File: config.mk
export PLATFORM = ihp-sg13g2
export DESIGN_NAME = xnor_seq_comparator
export DESIGN_NICKNAME = d
export VERILOG_FILES = /design/src/rtl/xnor_seq_comparator.sv
export SDC_FILE = /design/constraint.sdc
export NUM_CORES = 1
export LEC_CHECK = 0
export BUFFER_PORTS_ARGS = -buffer_cell sg13g2_buf_2
export CAP_MARGIN = 20
export CORE_MARGIN = 20
export CORE_UTILIZATION = 55
export CTS_CLUSTER_DIAMETER = 60
export DETAILED_ROUTE_END_ITERATION = 12
export PLACE_DENSITY_LB_ADDON = 0.25
export SLEW_MARGIN = 20
export SYNTH_ARGS = -nofsm -noshare
export SYNTH_HDL_FRONTEND = slang
export SYNTH_SLANG_ARGS = --single-unit
export TNS_END_PERCENT = 10
File: constraint.sdc
create_clock -name clk -period 1.26 [get_ports clk]
set_clock_uncertainty 0.1 [all_clocks]
set_input_delay 0.063 -clock clk [delete_from_list [all_inputs] [get_ports clk]]
set_output_delay 0.063 -clock clk [all_outputs]
set_load 0.02 [all_outputs]
File: src/rtl/xnor_seq_comparator.sv
// -----------------------------------------------------------------------------
// xnor_seq_comparator
//
// Bit-serial equality comparator. A single gate-level xnor_gate cell is shared
// across all bit positions: operands are captured on an accepted start and
// shifted LSB-first through the cell, one bit per clock. The block accumulates
// the equality result and records the lowest differing bit index.
//
// Optional feature macro: XNOR_SEQ_EARLY_EXIT_EN
//   undefined (default) : all WIDTH bits are always processed, fixed latency
//                         of WIDTH+1 edges from the accepting edge to done.
//   defined             : the first mismatching bit ends the run at once;
//                         latency becomes diff_idx+2 edges for unequal
//                         operands, WIDTH+1 edges for equal operands.
//
// Ports
//   clk        in   1      sole clock, rising edge
//   rst_n      in   1      synchronous reset, active low
//   start      in   1      compare request, accepted only in IDLE
//   a, b       in   WIDTH  operands, sampled only on the accepting edge
//   busy       out  1      high while bits are processed (RUN)
//   done       out  1      one-cycle pulse, result valid from this cycle on
//   equal      out  1      1 if all compared bits matched, held until next accept
//   diff_idx   out  IDX_W  lowest differing bit index (0 when equal), held
//   bit_idx    out  IDX_W  bit currently at the XNOR cell, valid while busy
//   state_dbg  out  2      current FSM state (IDLE=0, RUN=1, DONE=2)
//
// Handshake: start is a level request sampled on each rising edge; it is
// accepted on the first edge where the FSM is in IDLE and rst_n is high.
// While busy or done is high, start is ignored, so a requester may hold it.
// A completed compare is signalled by exactly one done cycle; the result
// outputs stay stable from that cycle until the next accepted start.
// Back-to-back compares therefore see one IDLE cycle between done and the
// next accept. WIDTH must be at least 2.
// -----------------------------------------------------------------------------

// Gate-library XNOR cell. Kept as a separate module so the comparator's
// XNOR function comes from exactly one instantiated cell.
module xnor_gate (
  input  logic a,
  input  logic b,
  output logic y
);

  assign y = ~(a ^ b);

endmodule

module xnor_seq_comparator #(
  parameter int WIDTH = 8,
  parameter int IDX_W = $clog2(WIDTH)
) (
  input  logic             clk,
  input  logic             rst_n,
  input  logic             start,
  input  logic [WIDTH-1:0] a,
  input  logic [WIDTH-1:0] b,
  output logic             busy,
  output logic             done,
  output logic             equal,
  output logic [IDX_W-1:0] diff_idx,
  output logic [IDX_W-1:0] bit_idx,
  output logic [1:0]       state_dbg
);

  typedef enum logic [1:0] {
    IDLE = 2'd0,
    RUN  = 2'd1,
    DONE = 2'd2
  } state_t;

  localparam logic [IDX_W-1:0] LAST_IDX = IDX_W'(WIDTH - 1);

  state_t           state;
  logic [WIDTH-1:0] sa;
  logic [WIDTH-1:0] sb;
  logic [IDX_W-1:0] cnt;
  logic             acc;
  logic             found;
  logic             x;
  logic             leave_run;

  // The one shared cell: always looks at the current LSBs of the shifters.
  xnor_gate u_xnor (
    .a (sa[0]),
    .b (sb[0]),
    .y (x)
  );

  // Condition for the last RUN edge. With early exit, the first mismatch
  // also ends the run; found is necessarily still clear at that point.
`ifdef XNOR_SEQ_EARLY_EXIT_EN
  assign leave_run = (cnt == LAST_IDX) || !x;
`else
  assign leave_run = (cnt == LAST_IDX);
`endif

  assign bit_idx   = cnt;
  assign state_dbg = state;

  always_ff @(posedge clk) begin
    if (!rst_n) begin
      state    <= IDLE;
      sa       <= '0;
      sb       <= '0;
      cnt      <= '0;
      acc      <= 1'b0;
      found    <= 1'b0;
      busy     <= 1'b0;
      done     <= 1'b0;
      equal    <= 1'b0;
      diff_idx <= '0;
    end else begin
      case (state)
        IDLE: begin
          done <= 1'b0;
          if (start) begin
            sa       <= a;
            sb       <= b;
            cnt      <= '0;
            acc      <= 1'b1;
            found    <= 1'b0;
            equal    <= 1'b0;
            diff_idx <= '0;
            busy     <= 1'b1;
            state    <= RUN;
          end
        end

        RUN: begin
          acc <= acc & x;
          // Only the first mismatch is recorded, giving the lowest index
          // because bits arrive LSB-first.
          if (!x && !found) begin
            diff_idx <= cnt;
            found    <= 1'b1;
          end
          sa  <= {1'b0, sa[WIDTH-1:1]};
          sb  <= {1'b0, sb[WIDTH-1:1]};
          cnt <= cnt + 1'b1;
          if (leave_run) begin
            // Fold in the final bit directly; acc itself only updates now.
            equal <= acc & x;
            busy  <= 1'b0;
            done  <= 1'b1;
            state <= DONE;
          end
        end

        DONE: begin
          // start is ignored here; the next accept needs an IDLE edge.
          done  <= 1'b0;
          state <= IDLE;
        end

        default: begin
          busy  <= 1'b0;
          done  <= 1'b0;
          state <= IDLE;
        end
      endcase
    end
  end

endmodule

* Word level (Yosys, flattened, before mapping)
Cells that the tools add are included.
W data, S select, Z words.
** Storage, ports and cells
- Input port bits :: 19
- Logic and storage cells :: 51
- Output and inout port bits :: 11
- Flip-flop bits (word level) :: 29
** Operators by class
- Eq/ne operators :: 6
- $add $sub $neg :: 1
- Mux-type cells :: 20
- Reductions and logical operators :: 10
- Bitwise operators :: 4
** Operator list (number)
- $pmux W8 S2 :: 2
- $mux W8 :: 2
- $pmux W3 S2 :: 2
- $reduce_and A3 Y1 :: 3
- $mux W3 :: 2
- $ne A2 B2 Y1 const B :: 3
- $pmux W1 S2 :: 3
- $reduce_and A2 Y1 :: 3
- $mux W1 :: 5
- $mux W2 :: 2
- $pmux W2 S2 :: 1
- $add A3 B1 Y3 const B :: 1
- $eq A3 B3 Y1 const B :: 1
- $pmux W1 S3 :: 1
- $eq A2 B1 Y1 const B :: 1
- $eq A2 B2 Y1 const B :: 1
- $logic_not A2 Y1 :: 1
- $not A1 Y1 :: 2
- $reduce_bool A2 Y1 :: 1
- $and A1 B1 Y1 :: 1
- $logic_and A1 B1 Y1 :: 1
- $logic_not A1 Y1 :: 1
- $xor A1 B1 Y1 :: 1

* Depth between registers and ports, before layout
Gate-level depths: netlist of the first run.
- Word-level depth :: 5
- Gate-level depth with buffers :: 5
- Depth with buffers taken out :: 4

* Hierarchy
Synthesis of the first run repeated with hierarchy kept, for this count alone.
** Second synthesis, totals
- Cell total of the unflattened synthesis :: 159
- Area, all modules :: 2627.2 sq um
** By module, submodules not included
- xnor_seq_comparator :: sequential area each 1420.7 sq um, area an instance 2612.7 sq um, instances 1, cells each 158
- xnor_gate :: sequential area each 0.0 sq um, area an instance 14.5 sq um, instances 1, cells each 1

* Worst setup path after synthesis of the first run
Ideal clock, no wire load.
- Path kind :: register -> register
- Start point :: register state[0], in the netlist state_dbg[0]
- End point :: register sb[0]
- Required time :: 1.038 ns
- Path slack :: 0.296 ns
- Stages on the path, launching flop included :: 5
- Arrival time :: 0.742 ns
- Setup time :: 0.122 ns
- Period minus slack after synthesis :: 0.964 ns
- Path buffers :: 0
- Cell sequence :: dfrbpq_1 -> nor2b_2 -> mux2_1 -> nor2_1 -> nor3_1
** On the way
- Cells in the longest elaborated chain, start to end :: 3
- Elaborated cells between the ends (all ways) :: 6
- Classes of those cells :: eq/ne (2); mux (1); reduce/logical (3)
** Ends and longest elaborated chain
- start: declaration :: RTL line 74 : state_t state;
- start signal: assignment :: RTL line 103 : state <= IDLE;
- start signal: assignment :: RTL line 126 : state <= RUN;
- start signal: assignment :: RTL line 146 : state <= DONE;
- $eq A2 B1 Y1 / $logic_not A2 Y1 (equally long branches) :: RTL line 114 : case (state)
- $reduce_bool A2 Y1 (no source line) / $ne A2 B2 Y1 (equally long branches)
- $reduce_and A2 Y1 (no source line)
- end signal: assignment :: RTL line 139 : sb <= {1'b0, sb[WIDTH-1:1]};
- end: declaration :: RTL line 76 : logic [WIDTH-1:0] sb;
Several ways; a longest one is shown, not always the timed one.
A chain may end at the register's enable or synchronous reset.

* Worst setup path in the final report of the first run
- Start point :: register state[1], in the netlist state_dbg[1]
- End point :: register sb[7]
Same word-level chain as after synthesis.

==> results.txt, run 1 <==
The placement row count is 17. The wire length on Metal4 came out at 258 µm. Routability-driven placement finished with a final weighted congestion of slightly above 0.5.

The path type of the worst min-delay path is input pin to flop. The worst vdd rail ir drop came out at between 0.003 and 0.004 V. The leakage power came out at 87.7 nW. The arrival time at the worst endpoint is 1120 ps. The number of antenna repair diodes is 0.

The tool flagged a number of max-cap violations equal to 0. The total power after layout is 1.87 mW. The number of buffers inserted for hold repair after clock tree synthesis is 6. STA classifies the critical path startpoint as a flop. The Yosys warning count came out at 1.

The all-layer global routing usage came out at 0.0639. The setup path with the least slack is of type flop to flop. The minimum clock period came out at between 1000 and 1500 ps.

The clock latency on the worst-skew pair is ~240 ps. The initial antenna violation count came out at 0. The first global-routing pass estimated between 8000 and 9000 µm of wire. The Metal3 layer wire length in the routed design came out at 2290 µm.

The initial core utilization is 0.600. The worst slew margin relative to its limit came out at 0.914. The hold violation count in the final report came out at 0. Entering global routing, the biggest net connects 9 pins. The post-detailed-routing wire length came out at 5280 µm. No sink is reached through more buffers than the 2 on the longest clock path. Buffers inserted during clock tree synthesis total 9.

The DRC violations left came out at 0. For the worst flop-to-flop path, the logic depth is 5. Using the TritonRoute via totals, the vias-per-cell ratio works out to between 5 and 6. The average instance in the mapped netlist occupies between 15 and 20 µm². The combinational cell fraction of total power came out at 0.100.

The combined area of all synthesized cells came out at 0.00266 mm². The net switching power figure is 0.344 mW. The via count of the first global-routing pass came out at around 1400. The number of buffers inserted to repair setup after CTS came out at 0.

The die boundary width is 110 µm. The first-pass iteration count of the detailed router came out at 4. The level count of the clock H-tree is 3. The filler cell count in the final layout came out at 210.

Summing all placed instances gives a cell area of between 0.003 and 0.004 mm². The library cell used most frequently in the layout, excluding fill and tap cells, is sg13g2_buf_2. The area used by multi-input combinational logic came out at between 0.001 and 0.0015 mm². The fraction of the cycle the final worst path needs came out at 0.883. The clock slew seen by the registers of the worst setup and hold paths is 60 ps. The number of register bits inferred by synthesis came out at 29.

The clock network fraction of total power is 0.191. The number of well taps came out at 0. In the final timing run, aggregate negative setup slack is 0 ps. Along the worst path, the maximum fanout reaches 8. The floorplan die height came out at 110 µm.

The biggest area contributor in the post-synthesis netlist is sg13g2_dfrbpq_1. The number of setup violations in the final report came out at 0. The slew at the pin closest to its max-slew limit came out at 217 ps.

Setup repair after global routing left no endpoint under its margin. The worst setup path is captured at a flop. The first routing iteration left 63 violations.

The combined flip-flop and latch cell area is approximately 0.0014 mm². In the final routing, the length of wire on Metal2 measures 2740 µm. The cell depth of the worst hold path is 5.

The aggregate global routing overflow is 0. The number of antenna-violating nets in the routed design is 0. Ranked by total cell area, the synthesized netlist is headed by sg13g2_dfrbpq_1, sg13g2_o21ai_1, sg13g2_a21oi_1. Of the post-synthesis cell area, the dominant cell type holds 0.533. After technology mapping, the gate count stands at around 160.

The number of max-fanout violations in the final report is 0. The HPWL reported at the end of detailed placement is between 4000 and 5000 µm. Leaving out fill and tap cells, the most frequent cells in the layout are sg13g2_buf_2, sg13g2_o21ai_1, sg13g2_dfrbpq_1, sg13g2_tiehi, sg13g2_a21oi_1. The tree is rooted in a sg13g2_buf_2.

The switching share of power is 0.183. The clock sink count is 29. The quantity of gates resized following cts is 0. The utilization after layout is 0.748.

The placeable core area came out at 0.00444 mm². The power density over the cells came out at between 500 and 600 mW/mm². The share of post-route cells with drive strength above 1 came out at 0.176. For this design the top-level I/O count stands at 30. With fillers left out, the area of the finished cells amounts to 0.00332 mm².

STA puts the critical path data required time at approximately 1300 ps. The total number of vias came out at ~1400. The internal portion of total power is 1.53 mW.

The total die area came out at 0.0120 mm². The detail-routed net length per standard cell is 21.6 µm. Port buffering added 29 buffers. The sequential element share of the synthesized area is 0.533. TritonCTS built the clock tree.

The net count reported at finish is 262. Based on the critical path, the design can be clocked at up to 899 MHz. The share of power burned in registers came out at 0.709. The post-synthesis cell type count is 27. The flow ran to the end, and the final reports show no timing, DRC or antenna violations. The area growth from synthesis to layout came out at 24.7%. The number of pins with negative max-slew slack in the final report is 0.
kinds of logic (layout without fill, tap and decap cells):
kind of cell / count (synthesis) / count (layout) / share of synthesized area
simple gates: 47 / 47 / 0.156
xor+xnor: 3 / 3 / 0.0163
buf+inv: 24 / 76 / 0.0729
other cells: 1 / 29 / 0.00272
flops: 29 / 29 / 0.533
mux: 2 / 2 / 0.0136
compound gates: 58 / 58 / 0.205
path summary, 6_finish.rpt:
| kind | start | endpoint | slack, ps |
|---|---|---|---|
| hold reg to reg | diff_idx[2]$_SDFFE_PN0P_ | diff_idx[2]$_SDFFE_PN0P_ | 210 |
| hold / removal | a[3] | sa[3]$_SDFFE_PN0P_ | 20 |
| setup reg to reg | state_dbg[1]$_SDFFE_PN0P_ | sb[7]$_SDFFE_PN0P_ | 150 |
| setup / recovery | state_dbg[1]$_SDFFE_PN0P_ | sb[7]$_SDFFE_PN0P_ | 150 |
Yosys cell counts:
master,n
sg13g2_inv_2,2
sg13g2_nor2b_1,2
sg13g2_a221oi_1,1
sg13g2_nand4_1,1
sg13g2_a22oi_1,5
sg13g2_dfrbpq_1,29
sg13g2_nor4_2,1
sg13g2_and3_1,2
sg13g2_a21oi_1,20
sg13g2_tiehi,1
sg13g2_mux2_1,2
sg13g2_o21ai_1,31
sg13g2_a21oi_2,1
sg13g2_buf_2,2
sg13g2_nor3_1,2
sg13g2_buf_8,1
sg13g2_xor2_1,1
sg13g2_nor2_1,14
sg13g2_nand3_1,10
sg13g2_nor4_1,1
sg13g2_xnor2_1,2
sg13g2_nand2_1,7
sg13g2_buf_1,4
sg13g2_inv_1,12
sg13g2_nand2b_1,6
sg13g2_nor2b_2,1
sg13g2_buf_4,3
stage by stage:
step	instances	hold slack [ps]	setup slack, ps
floorplan	192	50.1	296
global placement	226	146	230
detailed placement	226	151	183
CTS	244	14.2	166
global route	244	22.3	80.6
finish	244	23.6	147
metal layers:
layer | global-route usage | vias to the layer above | share of wire
Metal1 | - | 714 | -
Metal2 | 0.171 | 626 | 0.52
Metal3 | 0.0937 | 40 | 0.43
Metal4 | 0.00118 | 0 | 0.049
Metal5 | 0 | - | 0
power by group through the flow:
stage	logic (mW)	registers (mW)	clock network, mW
2_1_floorplan	0.115	1.34	0
3_3_place_gp	0.166	1.34	0
3_5_place_dp	0.172	1.35	0
4_1_cts	0.184	1.33	0.367
5_1_grt	0.210	1.33	0.401
6_report	0.187	1.33	0.358
area by class of cell:
type,count,share of cell area
Clock buffer,9,0.0246
Clock inverter,3,0.00492
Inverter,14,0.0240
Multi-Input combinational cell,110,0.314
Sequential cell,29,0.428
Tie cell,29,0.0634
Timing Repair Buffer,50,0.142
worst max-delay path, cell delays in order, from the launching register on:
cell             delay [ps]
sg13g2_dfrbpq_1         290
sg13g2_inv_2            120
sg13g2_o21ai_1          120
sg13g2_buf_1            180
sg13g2_a22oi_1          100
sg13g2_nor2_1            80
state kept, by name, summed over array words and instances (netlist names):
register	count
acc	1
bit_idx	3
busy	1
diff_idx	3
done	1
equal	1
found	1
sa	8
sb	8
state_dbg	2
No activity file was read; power rests on OpenSTA's default activity.
==> inputs of run 2 (changes only) <==
ABC_AREA = 1   (was unset)
CORE_UTILIZATION = 54   (was 55)
SKIP_CTS_REPAIR_TIMING = 1   (was unset)
clock period = 1.16 ns   (was 1.26 ns; I/O delays follow)
==> run 2 against run 1 <==
Register-to-register slack lost 80 ps. Total power rose by 11%. Sequential power is 8% higher. First-iteration DRC count increased by 43%. Final cell count up 1.2%. Non-clock buffer count is 9 higher. Die area is 2.0% lower. Clock-buffer cell count unchanged. Routed wire length is 7.5% lower. Sequential cell count unchanged. Via count fell by 6.4%.
==> results.txt, run 2 <==
The endpoint required time on the critical path came out at 1160 ps (-110 ps). The number of setup violations in the final report is 0 (unchanged). The Yosys warning count came out at 1 (unchanged). The level count of the clock H-tree came to 3 (unchanged). The number of max-fanout violations in the final report is 0 (unchanged). The first-pass iteration count of the detailed router came out at 4 (unchanged).

The number of pins with negative max-slew slack in the final report is 0 (unchanged). The clock latency on the worst-skew pair came out at 230 ps (about the same). The wire length on Metal4 is 192 µm (-26%). The number of antenna-violating nets in the routed design came out at 0 (unchanged). The post-detailed-routing wire length came out at 4880 µm (-7.5%).

The placement row count is 17 (unchanged). The post-synthesis cell type count came out at 20 (-26%). The number of CTS-inserted buffers is 9 (unchanged). In the post-synthesis netlist, the biggest area contributors are sg13g2_dfrbpq_1, sg13g2_a21oi_1, sg13g2_nand2_1. The number of register bits inferred by synthesis is 29 (unchanged).

The worst vdd rail ir drop is 0.00660 V (+82%). The internal portion of total power is 1.70 mW (+11%). The net switching power figure came out at 0.381 mW (+11%). The cell count of the worst reg-to-reg path came out at 7 (+2). The area used by multi-input combinational logic came out at 943 µm² (-9.4%).

The capture endpoint of the worst hold path is busy$_SDFFE_PN0P_. The initial core utilization came to 0.578 (-0.0218). The total cell area at the placement stage came out at 0.00299 mm² (-4.2%). By count the netlist is led by sg13g2_nand2_1, sg13g2_dfrbpq_1, sg13g2_a21oi_1. The total power after layout was 2.08 mW (+11%). The Metal3 layer wire length in the routed design is 1970 µm (-14%).

The arrival time at the worst endpoint came out at 1090 ps (-30 ps). The via count of the first global-routing pass came out at 1207 (-11%). The maximum clock insertion buffer count came out at 2 (unchanged). The register-to-register setup slack is 70 ps (-80 ps). The sequential element share of the synthesized area is 0.561 (+0.0279). The detail-routed net length per standard cell came out at 19.8 µm (-8.7%). The prevailing post-synth register cell is sg13g2_dfrbpq_1.

The post-route non-filler standard cell count came to 247 (+1.2%). The cell with the most instances after synthesis is sg13g2_nand2_1. The maximum number of pins on one net before global-route repair came out at 9 (unchanged). The quantity of I/O buffers inserted on ports came out at 29 (unchanged).

The utilization after layout came out at 0.778 (+0.0300). The per-cell via count in the routed design came to 5.23 (-7.6%). The aggregate global routing overflow came out at 0 (unchanged). The slew at the pin closest to its max-slew limit came out at 157 ps (-59.7 ps).

In this run the worst hold path is classified as input pin to flop. The number of well taps came out at 0 (unchanged). The post-synthesis average cell area came out at 16.5 µm² (+1.9%).

Leaving out fill and tap cells, the most frequent cell in the layout is sg13g2_buf_2. The initial antenna violation count came out at 0 (unchanged). The HPWL reported at the end of detailed placement is 3450 µm (-16%). The clock network fraction of total power is 0.187 (-0.004). The filler cell count in the final layout is 195 (-7.1%). The share of post-route cells with drive strength above 1 is 0.215 (+0.0383). The share of Yosys cell area claimed by the top area cell type came out at 0.561 (+0.0279). The die boundary width came out at 108 µm (-1.0%). The run finished with clean final reports. CTS placed an instance of sg13g2_buf_2 at the clock tree root. The leakage power is 79.8 nW (-9.0%).

The combined flip-flop and latch cell area is 0.00142 mm² (unchanged). The DRC marker count from the first detailed-route iteration was 90 (+43%). The CTS tree is done. The total non-filler cell area in the finished layout came out at 0.00341 mm² (+2.6%). Compared with the post-synthesis result, the final layout area differs by 34.6%.

The largest registers in the layout are sa: 8 flops, sb: 8 flops. The total placed cells including tap cells is 214 (-5.3%). The worst setup path is captured at a flop.

The achievable clock frequency is 916 MHz (+1.9%). The placeable core area came out at 0.00438 mm² (-1.4%). The worst register-to-register path ends at sa[3]$_SDFFE_PN0P_. The worst slew margin relative to its limit is 0.937 (+0.0238). The cell depth of the worst hold path is 5 (unchanged). The post-synthesis cell count is 153 (-6.7%). The share of power burned in registers came out at 0.694 (-0.015). The post-route Metal2 wirelength is 2720 µm (-0.44%). The library cells used most frequently in the layout, excluding fill and tap cells, are sg13g2_buf_2, sg13g2_nand2_1, sg13g2_dfrbpq_1, sg13g2_tiehi, sg13g2_a21oi_1. The hold violation count in the final report is 0 (unchanged). The total die area is 0.0118 mm² (-2.0%). The power density over the cells is 610 mW/mm² (+8.1%). The fraction of the cycle the final worst path needs is 0.941 (+0.0580). The startpoint identified for the worst hold timing path is start.

The floorplan die height is 108 µm (-1.0%). The DRC violations left came out at 0 (unchanged). The number of max-cap violations came out at 0 (unchanged).

The number of antenna repair diodes came to 0 (unchanged). The critical path start-end classification is flop to flop. The last weighted congestion value of the routability-driven placer is 0.508 (+1.0%).

The worst hold-check slack is 65.7 ps (+42.1 ps). The startpoint identified for the worst register-to-register timing path is state_dbg[1]$_SDFFE_PN0P_. The number of placed I/O pins came to 30 (unchanged). The total number of vias came out at 1291 (-6.4%). The worst setup path is launched from a flop. The wire length of the first global-routing pass came out at 7300 µm (-13%). The net count reported at finish came to 265 (+1.1%). The all-layer global routing usage came out at 0.0562 (-0.00766). The minimum clock period is 1090 ps (-21.0 ps). Of all cell types, the one taking the most synthesized area is sg13g2_dfrbpq_1. The combined area of all synthesized cells is 0.00253 mm² (-5.0%).

The maximum fanout along the worst path is 8 (unchanged). The clock slew seen by the registers of the worst setup and hold paths is 60 ps (about the same). The clock sink count is 29 (unchanged). The switching share of power was 0.183 (about the same). The combinational cell fraction of total power came out at 0.118 (+0.018).
[run 2: worst max-delay path by stage]
stage / end / start
floorplan: sa[0]$_SDFFE_PN0P_ / state_dbg[0]$_SDFFE_PN0P_
global placement: sa[5]$_SDFFE_PN0P_ / state_dbg[1]$_SDFFE_PN0P_
detailed placement: sa[3]$_SDFFE_PN0P_ / state_dbg[1]$_SDFFE_PN0P_
CTS: sa[3]$_SDFFE_PN0P_ / state_dbg[1]$_SDFFE_PN0P_
global route: bit_idx[2]$_SDFFE_PN0P_ / state_dbg[0]$_SDFFE_PN0P_
finish: sa[3]$_SDFFE_PN0P_ / state_dbg[1]$_SDFFE_PN0P_
[run 2: metrics by stage]
step                TNS [ps]  setup slack (ps)
floorplan                  0               184
global placement           0               152
detailed placement         0              95.2
CTS                        0              63.6
global route           -7.31             -3.73
finish                     0              68.4
[run 2: area by class of cell]
type / count / area share
Inverter: 12 / 0.0256
Multi-Input combinational cell: 106 / 0.277
Tie cell: 29 / 0.0618
Clock buffer: 9 / 0.0240
Timing Repair Buffer: 59 / 0.190
Clock inverter: 3 / 0.00479
Sequential cell: 29 / 0.417
[run 2: power groups by stage]
stage          combinational (mW)  clock [mW]  sequential [mW]
5_1_grt                     0.270       0.442             1.44
4_1_cts                     0.200       0.399             1.44
3_5_place_dp                0.198           0             1.46
3_3_place_gp                0.196           0             1.46
6_report                    0.246       0.389             1.44
2_1_floorplan               0.132           0             1.47
[run 2: worst max-delay path, cell delays in order, from the launching register on]
cell and delay, ps:
sg13g2_dfrbpq_1 240, sg13g2_inv_4 40, sg13g2_nand2_2 70, sg13g2_nand2_2 130, sg13g2_inv_4 60, sg13g2_buf_2 140, sg13g2_nand2_1 70, sg13g2_a21oi_1 100
[run 2: metal layers]
| metal | global-route usage | share of wire | up-vias |
|---|---|---|---|
| Metal5 | 0 | 0 | - |
| Metal2 | 0.150 | 0.56 | 571 |
| Metal1 | - | - | 684 |
| Metal4 | 0 | 0.039 | 0 |
| Metal3 | 0.0836 | 0.40 | 36 |
[run 2: cell families (layout without fill, tap and decap cells)]
group / after synthesis / count (layout) / synth area share
and+or+nand+nor: 64 / 64 / 0.207
AOI/OAI and AO/OA: 41 / 41 / 0.160
DFF: 29 / 29 / 0.561
buffers and inverters: 17 / 83 / 0.0631
other: 1 / 29 / 0.00287
xor gates and xnor gates: 1 / 1 / 0.00574
==> inputs of run 3 (changes only) <==
CORE_UTILIZATION = 49   (was 54)
clock period = 1 ns   (was 1.16 ns; I/O delays follow)
==> run 3 against run 2 <==
Sequential power up 17%. Register-to-register slack got worse by 60 ps. Setup slack worse by 56 ps. Via count decreased by 0.46%. Cell area up 5.3%. Die area is 6.4% higher. First-iteration DRC count shrank 49%. Core utilization is 4.0 points lower. Clock power rose by 61%. Combinational power increased by 28%. Routed wire length is 2.6% higher. Fmax increased by 11%. Critical path type unchanged. Critical endpoint is now sb[4]$_SDFFE_PN0P_.
==> results.txt, run 3 (synthesis gave the netlist of run 2 again) <==
The global routing Metal2 resource utilization is 0.148 (-0.00251). The last weighted congestion value of the routability-driven placer is 0.487 (-4.2%). The via count of the first global-routing pass is 1206 (-0.083%).

The routing usage on Metal4 is 0 (unchanged). The worst vdd rail ir drop came out at 0.00710 V (+7.6%). The HPWL reported at the end of detailed placement came out at 3460 µm (+0.22%). The critical path start-end classification is flop to flop.

The total die area came out at 0.0125 mm² (+6.4%). The worst setup path is launched from a flop. The maximum number of pins on one net before global-route repair came out at 9 (unchanged). The first-pass iteration count of the detailed router came to 4 (unchanged). The DRC violations left is 0 (unchanged). The minimum clock period came out at 987 ps (-104 ps). The aggregate global routing overflow was 0 (unchanged).

The count of buffering cells on the critical path with inverters included is 2 (-1). The largest registers in the layout are sa: 8 flops, sb: 8 flops. The worst slew margin relative to its limit is 0.910 (-0.0273). The clock slew seen by the registers of the worst setup and hold paths came out at 40 ps (-20 ps). The clock latency on the worst-skew pair was 220 ps (about the same). The post-detailed-routing wire length came out at 5010 µm (+2.6%). The setup slack of the critical path after layout came out at 12.8 ps (-55.7 ps).

The maximum fanout along the worst path came out at 8 (unchanged). The area growth from synthesis to layout is 41.7%. The DRC marker count from the first detailed-route iteration came out at 46 (-49%).

The initial antenna violation count is 0 (unchanged). CTS placed an instance of sg13g2_buf_4 at the clock tree root. The CTS tree is done. The share of post-route cells with drive strength above 1 came out at 0.247 (+0.0325).

The number of max-cap violations came to 0 (unchanged). The delay of the slowest cell on the worst path is 200 ps (-40 ps). The library cells used most frequently in the layout, excluding fill and tap cells, are sg13g2_buf_2, sg13g2_nand2_1, sg13g2_tiehi. The total placed cells including tap cells is 216 (+0.93%). The total number of vias was 1285 (-0.46%).

The floorplan die height came out at 112 µm (+3.1%). The number of pins with negative max-slew slack in the final report is 0 (unchanged). The placement row count is 18 (+1). The number of setup violations in the final report is 0 (unchanged). The total cell area at the placement stage is 0.00302 mm² (+0.97%). The run finished with clean final reports. The initial core utilization came out at 0.520 (-0.0577).

The hold violation count in the final report is 0 (unchanged). The number of CTS-inserted buffers was 9 (unchanged). The post-route non-filler standard cell count came to 255 (+3.2%).

The total power after layout came out at 2.62 mW (+26%). The most congested layer reported by global routing is Metal2. Traced cell by cell, the critical path runs through inv_4 > nand2_2 > nor2_2 > buf_8 > nand2_1 > a21oi_2. The leakage power came to 102 nW (+28%). The tightest min-delay check is of the input pin to flop type. The number of antenna repair diodes is 0 (unchanged). The slew at the pin closest to its max-slew limit came out at 226 ps (+68.4 ps). The detail-routed net length per standard cell is 19.6 µm (-0.64%). The family with the most delay on the worst path is simple AND/OR/NAND/NOR gates. The quantity of I/O buffers inserted on ports came out at 29 (unchanged). The number of antenna-violating nets in the routed design came out at 0 (unchanged). The all-layer global routing usage is 0.0544 (-0.00181). The number of max-fanout violations in the final report is 0 (unchanged). The worst-case setup slack after placement came to 0.138 ps (-95.0 ps). Among all stages on the critical path, the largest delay is contributed by sg13g2_dfrbpq_2.

The net count reported at finish is 273 (+3.0%). The fraction of the cycle the final worst path needs is 0.987 (+0.0462). Setup repair after global routing could not meet its margin everywhere. The number of well taps is 0 (unchanged). The endpoint required time on the critical path came out at 990 ps (-170 ps).

The arrival time at the worst endpoint came out at 980 ps (-110 ps). The level count of the clock H-tree came out at 3 (unchanged). The maximum clock insertion buffer count is 2 (unchanged). The number of placed I/O pins came out at 30 (unchanged). The wire length of the first global-routing pass is 7170 µm (-1.8%). The achievable clock frequency is 1010 MHz (+11%). The power density over the cells came out at 731 mW/mm² (+20%). The clock sink count is 29 (unchanged). STA classifies the critical path endpoint as a flop.

The per-cell via count in the routed design came out at 5.04 (-3.6%). The placeable core area came out at 0.00487 mm² (+11%). The die boundary width came out at 112 µm (+3.1%). The total non-filler cell area in the finished layout came to 0.00359 mm² (+5.3%).

The library cell used most frequently in the layout, excluding fill and tap cells, is sg13g2_buf_2. The global-route track usage on Metal3 came to 0.0794 (-0.00426).
-- run 3: cell types whose count changed in the layout (fill, tap and decap cells not counted), moves of 2 or more --
| cell | before | now |
|---|---|---|
| sg13g2_nand2_1 | 32 | 30 |
| sg13g2_buf_8 | 0 | 3 |
| sg13g2_buf_2 | 40 | 31 |
| sg13g2_dfrbpq_1 | 29 | 27 |
| sg13g2_dfrbpq_2 | 0 | 2 |
| sg13g2_buf_4 | 1 | 9 |
| sg13g2_a21oi_2 | 4 | 6 |
| sg13g2_buf_1 | 10 | 16 |
| sg13g2_a21oi_1 | 27 | 25 |
| sg13g2_nand2_2 | 3 | 5 |
-- run 3: metrics by stage --
step	setup TNS, ps	utilization	hold WS (ps)
floorplan	0	-	62.4
global placement	0	0.621	132
detailed placement	0	0.621	136
CTS	-21.1	0.651	-97.3
global route	-442	0.737	157
finish	0	0.737	147
-- run 3: power breakdown --
part	internal, mW	switching (mW)
clock network	0.337	0.288
registers	1.65	0.0281
logic	0.158	0.157
total	2.15	0.473
-- run 3: tightest hold or removal path: cells and delay by family --
family	cells	cell delay, ps
buffers and inverters	2	170
AND/OR/NAND/NOR	2	150
AO/OA/AOI/OAI	1	60
-- run 3: final cells by class --
| class | count | area (µm²) |
|---|---|---|
| sequential | 29 | 1420 |
| fill | 234 | 1280 |
| multi-input combinational | 106 | 973 |
| timing repair buffer | 67 | 746 |
| tie | 29 | 210 |
| clock buffer | 9 | 131 |
| inverter | 12 | 87.1 |
| clock inverter | 3 | 16.3 |
-- run 3: final timing paths --
check                             from                 endpoint  slack [ps]  cells past startpoint
max reg2reg  state_dbg[1]$_SDFFE_PN0P_       sb[4]$_SDFFE_PN0P_          10                      6
min reg2reg          done$_SDFFE_PN0P_        done$_SDFFE_PN0P_         190                      2
max          state_dbg[1]$_SDFFE_PN0P_       sb[4]$_SDFFE_PN0P_          10                      6
min                              start  bit_idx[0]$_SDFFE_PN0P_         150                      5
-- run 3: routing by layer --
metal / vias to the layer above / routed length, µm / part of all wire
Metal5: - / 0 / 0
Metal4: 0 / 192 / 0.038
Metal3: 35 / 1930 / 0.39
Metal2: 547 / 2890 / 0.58
Metal1: 703 / - / -
